<file path="src/rtl/prog_launcher.sv">
// Host-side launcher for the processor Start/Ack handshake.
// Runs programs 0..NUM_PROGS-1 back to back and times each one from Start falling to Ack.
module prog_launcher #(
    parameter int          NUM_PROGS = 3,
    parameter int          START_LEN = 2,
    parameter int          CNT_W     = 16,
    parameter int unsigned TIMEOUT   = 60000
) (
    input  logic             Clk,
    input  logic             Reset,
    input  logic             Go,
    input  logic             Abort,
    input  logic             Ack,
    output logic             Start,
    output logic [1:0]       ProgIdx,
    output logic [CNT_W-1:0] CycleCount,
    output logic             CountValid,
    output logic             Busy,
    output logic             Done,
    output logic             TimedOut
);

    localparam int LW = (START_LEN > 1) ? $clog2(START_LEN) : 1;
    localparam logic [LW-1:0]    LAUNCH_LAST = LW'(START_LEN - 1);
    localparam logic [1:0]       PROG_LAST   = 2'(NUM_PROGS - 1);
    localparam logic [CNT_W-1:0] TIMEOUT_CNT = CNT_W'(TIMEOUT);

    typedef enum logic [2:0] {IDLE, LAUNCH, RUN, RECORD, DONE} state_t;

    state_t           state, nextState;
    logic [LW-1:0]    launchCnt;
    logic [CNT_W-1:0] runCnt;
    logic             ackSeenLow;

    always_comb begin
        nextState = state;
        case (state)
            IDLE:    if (Go) nextState = LAUNCH;
            LAUNCH:  if (launchCnt == LAUNCH_LAST) nextState = RUN;
            RUN: begin
                // An Ack only counts once it has been seen low during this launch.
                if (Ack && ackSeenLow)        nextState = RECORD;
                else if (runCnt == TIMEOUT_CNT) nextState = DONE;
            end
            RECORD:  nextState = (ProgIdx == PROG_LAST) ? DONE : LAUNCH;
            DONE:    if (Go) nextState = LAUNCH;
            default: nextState = IDLE;
        endcase
        if (Abort) nextState = IDLE;
    end

    // Flags are registered off nextState so they line up with the state they describe.
    always_ff @(posedge Clk or negedge Reset) begin
        if (!Reset) begin
            state      <= IDLE;
            Start      <= 1'b0;
            CountValid <= 1'b0;
            Busy       <= 1'b0;
            Done       <= 1'b0;
        end else begin
            state      <= nextState;
            Start      <= (nextState == LAUNCH);
            CountValid <= (nextState == RECORD);
            Busy       <= (nextState == LAUNCH) || (nextState == RUN) || (nextState == RECORD);
            Done       <= (nextState == DONE);
        end
    end

    always_ff @(posedge Clk or negedge Reset) begin
        if (!Reset) begin
            launchCnt  <= '0;
            runCnt     <= '0;
            ackSeenLow <= 1'b0;
            ProgIdx    <= '0;
            CycleCount <= '0;
            TimedOut   <= 1'b0;
        end else begin
            case (state)
                IDLE, DONE: begin
                    if (nextState == LAUNCH) begin
                        ProgIdx    <= '0;
                        TimedOut   <= 1'b0;
                        launchCnt  <= '0;
                        ackSeenLow <= 1'b0;
                    end
                end
                LAUNCH: begin
                    launchCnt <= launchCnt + 1'b1;
                    if (!Ack) ackSeenLow <= 1'b1;
                    if (nextState == RUN) runCnt <= '0;
                end
                RUN: begin
                    if (!Ack) ackSeenLow <= 1'b1;
                    if (nextState == RECORD)    CycleCount <= runCnt;
                    else if (nextState == DONE) TimedOut   <= 1'b1;
                    else if (nextState == RUN)  runCnt     <= runCnt + 1'b1;
                end
                RECORD: begin
                    if (nextState == LAUNCH) begin
                        ProgIdx    <= ProgIdx + 2'd1;
                        launchCnt  <= '0;
                        ackSeenLow <= 1'b0;
                    end
                end
                default: ;
            endcase
        end
    end

endmodule
</file>
<file path="config.mk">
export PLATFORM = ihp-sg13g2
export DESIGN_NAME = prog_launcher
export DESIGN_NICKNAME = d
export VERILOG_FILES = /design/src/rtl/prog_launcher.sv
export SDC_FILE = /design/constraint.sdc
export NUM_CORES = 1
export LEC_CHECK = 0
export BUFFER_PORTS_ARGS = -buffer_cell sg13g2_buf_4
export CORE_UTILIZATION = 55
export CTS_BUF_LIST = sg13g2_buf_8 sg13g2_buf_16
export DETAILED_ROUTE_END_ITERATION = 6
export PLACE_DENSITY = 0.78
export REMOVE_ABC_BUFFERS = 1
export SETUP_SLACK_MARGIN = 0.4
export SKIP_LAST_GASP = 1
export SYNTH_ARGS = -nofsm -noshare
export SYNTH_HDL_FRONTEND = slang
export SYNTH_SLANG_ARGS = --single-unit
</file>
<file path="constraint.sdc">
create_clock -name Clk -period 3.6 [get_ports Clk]
set_input_delay 0.18 -clock Clk [delete_from_list [all_inputs] [get_ports Clk]]
set_output_delay 0.18 -clock Clk [all_outputs]
set_load 0.01 [all_outputs]
</file>
# --- After elaboration in Yosys (flattened, before gate mapping) ---
# Cells that the tools add are included.
word_totals:
  regBits: 44
  latch_bits: 0
  mem_bits_rw: 0
  mem_bits_ro: 0
  output_inout_bits: 23
  elab_cells: 73
  mem_count: 0
op_classes:
  add_sub_neg: 3
  mul: 0
  div: 0
  magnitude_cmp: 0
  n_eq_ne: 19
  shifts: 0
  mux: 22
  bitwise_logic: 0
  reduce_logical: 18
op_table:
  columns: ["cell", "n"]
  rows:
  - ["2-to-1 mux 16 bit", 4]
  - ["case mux 16 bit (2 select lines)", 1]
  - ["2-to-1 mux 3 bit", 6]
  - ["adder 16 x 1 -> 16 bit (second input constant)", 1]
  - ["equality test 16 bit (second input constant)", 1]
  - ["inequality test 2 bit (second input constant)", 7]
  - ["equality test 3 x 2 -> 1 bit (second input constant)", 4]
  - ["case mux 3 bit (4 select lines)", 1]
  - ["nonzero test 2 bit", 5]
  - ["equality test 3 x 1 -> 1 bit (second input constant)", 2]
  - ["equality test 3 bit (second input constant)", 2]
  - ["case mux 1 bit (2 select lines)", 3]
  - ["AND reduction 3 bit", 2]
  - ["AND reduction 5 bit", 1]
  - ["2-to-1 mux 1 bit", 4]
  - ["2-to-1 mux 2 bit", 2]
  - ["inequality test 2 x 1 -> 1 bit (second input constant)", 2]
  - ["case mux 2 bit (2 select lines)", 1]
  - ["AND reduction 2 bit", 2]
  - ["AND reduction 4 bit", 1]
  - ["OR reduction 2 bit", 2]
  - ["zero test 3 bit", 1]
  - ["OR reduction 3 bit", 1]
  - ["adder 2 x 1 -> 2 bit (second input constant)", 1]
  - ["other kinds (4)", 5]

# --- Depth between registers and ports, before layout ---
# Gate-level depths: netlist of run 1.
depth:
  ltp_word: 10
  depth_mapped: 9

# --- Worst setup path before layout of run 1 ---
# No wires, ideal clock.
synth_timing:
  path_type: "register to register"
  start: "reg runCnt[1]"
  end: "reg CycleCount[9]"
  setup_time_ns: 0.122
  t_arrival_ns: 1.106
  path_slack_ns: 2.372
  stages_incl_launch_ff: 9
  cell_sequence: "dfrbpq_1 or4_1 nor4_2 a21oi_2 nor2_2 or2_1 buf_8 buf_16 mux2_1"
synth_via:
  elab_chain_cells: 7
synth_lines:
  columns: ["element", "line_no", "source"]
  rows:
  - ["start: declaration", "32", "logic [CNT_W-1:0] runCnt;"]
  - ["start signal: assignment", "96", "else if (nextState == RUN) runCnt <= runCnt + 1'b1;"]
  - ["equality test 16 bit", "43", "else if (runCnt == TIMEOUT_CNT) nextState = DONE;"]
  - ["2-to-1 mux 3 bit", "43", null]
  - ["2-to-1 mux 3 bit", "42", "if (Ack && ackSeenLow) nextState = RECORD;"]
  - ["case mux 3 bit (4 select lines)", "37", "case (state)"]
  - ["2-to-1 mux 3 bit", "49", "if (Abort) nextState = IDLE;"]
  - ["equality test 3 x 2 -> 1 bit", "94", "if (nextState == RECORD) CycleCount <= runCnt;"]
  - ["AND reduction 2 bit (no source line)", null, null]
  - ["end signal: assignment", "94", null]
  - ["end: declaration", "16", "output logic [CNT_W-1:0] CycleCount,"]
# Every way passes these cells.
# A chain may end at the register's enable or synchronous reset.

# --- Worst setup path in the final report of run 1 ---
layout_timing:
  start: "reg runCnt[1]"
  end: "reg runCnt[13]"
layout_via:
  elab_chain_cells: 8
  elab_cells_between_ends: 18
  classes_between: "1 x add/sub; 8 x eq/ne; 8 x mux; 1 x reduce/logical"
layout_lines:
  columns: ["element", "line_no", "source"]
  rows:
  - ["equality test 16 bit", "43", null]
  - ["2-to-1 mux 3 bit", "43", null]
  - ["2-to-1 mux 3 bit", "42", null]
  - ["case mux 3 bit (4 select lines)", "37", null]
  - ["2-to-1 mux 3 bit", "49", null]
  - ["equality test 3 bit (tied with other cells)", "95", "else if (nextState == DONE) TimedOut <= 1'b1;"]
  - ["inequality test 2 bit (no source line)", null, null]
  - ["AND reduction 5 bit (no source line)", null, null]
# Several ways; a longest one is shown, not always the timed one. The select of a mux whose other input is x is not followed.

==> metrics, run 1 <==
fin. max-slew vios 0; Cell Area, Synth around 4000 µm²; Crit path top cell by count o21ai_1; Synth Warn # 1; CP cell instances or4_1 > nor4_2 > a21oi_2 > o21ai_1 > buf_1 > nor2_1 > o21ai_1; Comb pwr share between 15 and 20%; CP Launch Type register; setup_tns 0 ps; Worst Slack Setup Final 1990 ps; initial antenna violation count 0; final core occ about 64%; io pins 28; Tap Count 0; Post-CTS Setup Inserts 0; Worst setup EP type register; Vias/cell 6.20; pin count of the biggest net entering global routing 9; Final period util roughly 45%; cell row count 22; WL/cell 23.3 µm; Fmax achieved between 600 and 700 MHz; DR iter-0 viols approximately 110; vias in the first global route 1,671; syn_area_per_cell roughly 19 µm²; Initial Util between 50% and 60%; clock share of power 22.3%; RSZ-0062 raised after global routing false; fillers between 300 and 400; status complete, no violations; PortBufs 27; critical path's slowest cell o21ai_1; CTS H-tree depth 3; hold buffers post-CTS 0; Worst Tran Pin Value 392 ps; area grow syn2layout 14.4%; Gate Count Post-Synth 213; Finish-stage setup viols 0; leak pwr ~180 nW; CTS resizes 0; Num CTS Buffers 9; final hold vios 0; TritonCTS clock tree built; drt first pass iters 4; Finished Cell Area around 4500 µm²; pre-CTS WS approximately 2000 ps; Total Routed Length between 6000 and 7000 µm; net load switching power around 280 µW; worst-case clock buffer depth 2; reported max-cap violation count 0; multi-input logic area roughly 1600 µm²; via count ~1,600; Final min period about 1600 ps; Core Region approximately 7000 µm²; clock sink total 43; n_diodes 0; DP HPWL ~4600 µm; Metal3 WL about 2600 µm; Nets 262; max-fanout violation count 0; FF/Latch Area around 2100 µm²; Hold WC Path Type in -> reg; commonest cells after routing, fill and taps aside dfrbpq_1, buf_4, o21ai_1; Flop pwr share between 60 and 70%; ANT nets after route 0; grt ovf 0; most common cell after layout, fill and taps aside dfrbpq_1; Worst path max stage delay ~340 ps; gp weighted congestion about 0.48; Netlist cell types 34; clock skew 2.52 ps; clock slew at reported path FFs 30 ps; clock latency on the worst-skew pair roughly 170 ps; first-pass GRT wire length approximately 10000 µm; GRT Overall Usage approximately 6.2%; slew margin rel. around 84%; FF+latch count, synth 43; die area 14,400 µm²; routed wl Metal4 58 µm; total power per unit cell area around 300 nW/µm²; worst path required time 3640 ps; Top Layer Used Metal5; die width around 120 µm; chip height 120 µm; cell area after placement 4290 µm²; critical path class reg -> reg; Max VDD drop 2800 µV; Metal2 wire length roughly 3400 µm; root buffer cell buf_8; sequential share of the synthesized area 53.3%; fraction of layout cells with a size suffix above 1 between 20% and 30%; Int Pwr between 1 and 1.5 mW; largest fanout on the critical path 8; CP arrival between 1500 and 2000 ps; drt drc 0; Sw Share about a fifth
## metal layers
layer,global-route usage (%),up-vias
Metal5,0,-
Metal4,0,2
Metal3,9.29,15
Metal2,16.2,714
Metal1,-,881
## registers in the layout, indices dropped and copies added, names as in the netlist
name        cells
ProgIdx         2
launchCnt       1
CycleCount     16
state           2
ackSeenLow      1
runCnt         16
Busy            1
Start           1
CountValid      1
TimedOut        1
Done            1
## power groups by stage
stage,clock network [mW],logic (mW),registers [mW]
3_3_place_gp,0,0.221,0.836
4_1_cts,0.309,0.227,0.834
6_report,0.304,0.223,0.833
5_1_grt,0.328,0.249,0.844
2_1_floorplan,0,0.126,0.832
3_5_place_dp,0,0.225,0.839
## final timing paths
path / startpoint / end / slack [ps] / cells past startpoint
min in group asynchronous: Reset / CycleCount[8] / 230 / 1
setup reg to reg: runCnt[1] / runCnt[13] / 1990 / 7
setup / recovery: runCnt[1] / runCnt[13] / 1990 / 7
hold / removal: Abort / state[1] / 180 / 2
hold reg to reg: TimedOut / TimedOut / 300 / 2
max in group asynchronous: Reset / TimedOut / 2670 / 4
## logic make-up after synthesis
| group | share of synthesized area, % |
|---|---|
| flip-flops | 53.3 |
| AND/OR/NAND/NOR | 20.0 |
| AO/OA/AOI/OAI | 12.8 |
| buffers and inverters | 5.32 |
| multiplexers | 8.58 |
## cell usage after synthesis, drive strengths merged
cell type	number	area share, %
or4	1	0.37
nand3	9	2.1
nor2	23	4.4
or3	1	0.32
or2	4	0.92
a22oi	4	1.1
a221oi	2	0.73
inv	6	0.83
o21ai	26	6.0
nand2	12	2.2
nand4	5	1.4
a21o	4	1.3
nand3b	2	0.64
nor4	3	1.4
a21oi	15	3.7
nor3	2	0.46
and4	2	0.78
nor2b	6	1.6
and2	8	1.8
nand2b	7	1.7
buf	10	4.5
mux2	18	8.6
dfrbpq	43	53
## worst max-delay path: cells and delay by family, from the launching register on
kind	cells	cell delay [ps]
compound gates	3	540
buf+inv	1	270
flops	1	220
simple gates	3	460
## area by class of cell
cell class / instances / share of cell area, %
Clock buffer: 9 / 4.69
Clock inverter: 5 / 0.601
Inverter: 6 / 0.722
Multi-Input combinational cell: 154 / 36.2
Sequential cell: 43 / 46.6
Timing Repair Buffer: 43 / 11.2
## per-stage QoR
step / cells / hold slack [ps] / power (mW)
after floorplan: 203 / 233 / 0.958
after global placement: 246 / 292 / 1.06
after detailed placement: 246 / 297 / 1.06
after CTS: 260 / 173 / 1.37
after global routing: 260 / 171 / 1.42
final: 260 / 178 / 1.36
(Power assumes the default switching activity.)
==> inputs of run 2 (changes only) <==
- clock period: 3.6 -> 1.5 ns (I/O delays scaled with it)
==> metrics, run 2 (same netlist as run 1, synthesis figures left out) <==
slew margin rel. 91.0% (was 84.3%); first-pass GRT wire length 10,900 µm (was 9970 µm); clock latency on the worst-skew pair 170 ps (about the same); Metal2 wire length 4100 µm (was 3390 µm); clock slew at reported path FFs 30 ps (about the same); clock skew 4.02 ps (was 2.52 ps); die area 14,400 µm² (unchanged); Vias/cell 6.29 (was 6.20); commonest cells after routing, fill and taps aside buf_1, dfrbpq_1, buf_4 (was dfrbpq_1, buf_4, o21ai_1); GRT Overall Usage 6.75% (was 6.17%); via count 1,930 (was 1,612); DP HPWL 4770 µm (was 4560 µm); worst path required time 1530 ps (was 3640 ps); clock sink total 43 (unchanged); area grow syn2layout 29.3% (was 14.4%); fin. max-slew vios 0 (unchanged); CTS H-tree depth 3 (unchanged); CP arrival 1310 ps (was 1650 ps); drt drc 0 (unchanged); ANT nets after route 0 (unchanged); Nets 309 (was 262); fillers 297 (was 354); max-fanout violation count 0 (unchanged); DR iter-0 viols 87 (was 107); Num CTS Buffers 9 (unchanged); CP Launch Type register (unchanged); hold buffers post-CTS 0 (unchanged); leak pwr 163 nW (was 184 nW); WL/cell 24.5 µm (was 23.3 µm); TritonCTS clock tree built (unchanged); gp weighted congestion 0.458 (was 0.476); Finished Layout Cells 307 (was 260); FF/Latch Area 2130 µm² (was 2110 µm²); final hold vios 0 (unchanged); Finish-stage setup viols 0 (unchanged); worst-case clock buffer depth 2 (unchanged); Largest regs CycleCount: 16 flops, runCnt: 16 flops (unchanged); pin count of the biggest net entering global routing 9 (unchanged); dpl cells 254 (was 246); Metal3 WL 3120 µm (was 2590 µm); PortBufs 27 (unchanged); die width 120 µm (unchanged); total power per unit cell area 679 nW/µm² (was 300 nW/µm²); n_diodes 0 (unchanged); largest fanout on the critical path 6 (was 8); fraction of layout cells with a size suffix above 1 32.6% (was 20.4%); initial antenna violation count 0 (unchanged); Final period util 85.5% (was 44.8%); drt first pass iters 4 (unchanged); Worst setup EP type register (unchanged); critical path class reg -> reg (unchanged); Worst Tran Pin Value 225 ps (was 392 ps); multi-input logic area 1690 µm² (was 1640 µm²); Top Layer Used Metal4 (was Metal5); cell row count 22 (unchanged); total power 3.47 mW (was 1.36 mW); most common cell after layout, fill and taps aside buf_1 (was dfrbpq_1); Core Region 7030 µm² (unchanged); io pins 28 (unchanged); routed wl Metal4 301 µm (was 58 µm); Final min period 1280 ps (was 1610 ps); chip height 120 µm (unchanged); Max VDD drop 4630 µV (was 2800 µV); vias in the first global route 1,770 (was 1,671); status complete, no violations (unchanged); grt ovf 0 (unchanged); reported max-cap violation count 0 (unchanged); Total Routed Length 7520 µm (was 6050 µm); Initial Util 56.3% (unchanged); Fmax achieved 780 MHz (was 620 MHz); setup_tns 0 ps (unchanged); Tap Count 0 (unchanged); root buffer cell buf_8 (unchanged); Hold WC Path Type in -> reg (unchanged); RSZ-0062 raised after global routing true (was false)
==> run 2: changes by cell type in the layout (fill, tap and decap cells not counted), moves of 3 or more <==
cell	change
a21oi_2	+3
and2_2	+3
buf_1	+30
dfrbpq_2	+15
nor2_1	-4
and2_1	-3
dfrbpq_1	-15
buf_2	+8
nor2_2	+4
a21oi_1	-3
buf_8	+9
==> run 2: layout make-up <==
type / instances / share of cell area, %
flip-flops and latches: 43 / 41.7
multi-input cells: 154 / 33.1
repair buffers: 90 / 19.8
clock buffers: 9 / 4.15
inverters: 6 / 0.745
clock inverters: 5 / 0.532
==> run 2: through the flow <==
step,hold WS (ps),cell area (µm²),setup WS [ps],utilization (%)
final,74.6,5110,218,72.8
after global routing,71.4,5110,151,72.8
after CTS,55.2,4820,259,68.7
after detailed placement,240,4370,120,62.2
after global placement,238,4370,142,62.2
after floorplan,128,3780,62.6,-
==> run 2: repair_timing <==
item | 4_1_cts | 5_1_grt
resized for setup | 28 | 28
pin swaps | 16 | 17
endpoints found under the setup margin | 35 | 40
setup buffers | 11 | 28
==> run 2: power by group <==
part | switching (mW) | internal, mW
Clock | 0.295 | 0.450
Combinational | 0.316 | 0.397
Sequential | 0.142 | 1.87
==> run 2: layer usage <==
metal | GRT usage, % | up-vias
Metal3 | 10.2 | 71
Metal2 | 17.6 | 888
Metal4 | 0.0666 | 0
Metal1 | - | 971
Metal5 | 0 | -
==> run 2: worst paths after layout <==
kind / startpoint / to / slack [ps] / cells after the start
worst max-delay path: runCnt[1] / runCnt[1] / 220 / 8
worst min-delay path: Abort / Done / 70 / 2
worst max register to register: runCnt[1] / runCnt[1] / 220 / 8
worst min register to register: TimedOut / TimedOut / 310 / 2
max in group asynchronous: Reset / ProgIdx[0] / 940 / 3
min in group asynchronous: Reset / runCnt[6] / 110 / 1
==> run 2: critical path, cell delays in order, from the launching register on <==
cell	delay, ps
dfrbpq_1	180
or4_1	210
nor4_2	140
a21oi_2	110
o21ai_1	130
buf_1	140
buf_8	90
o21ai_1	70
o21ai_1	70
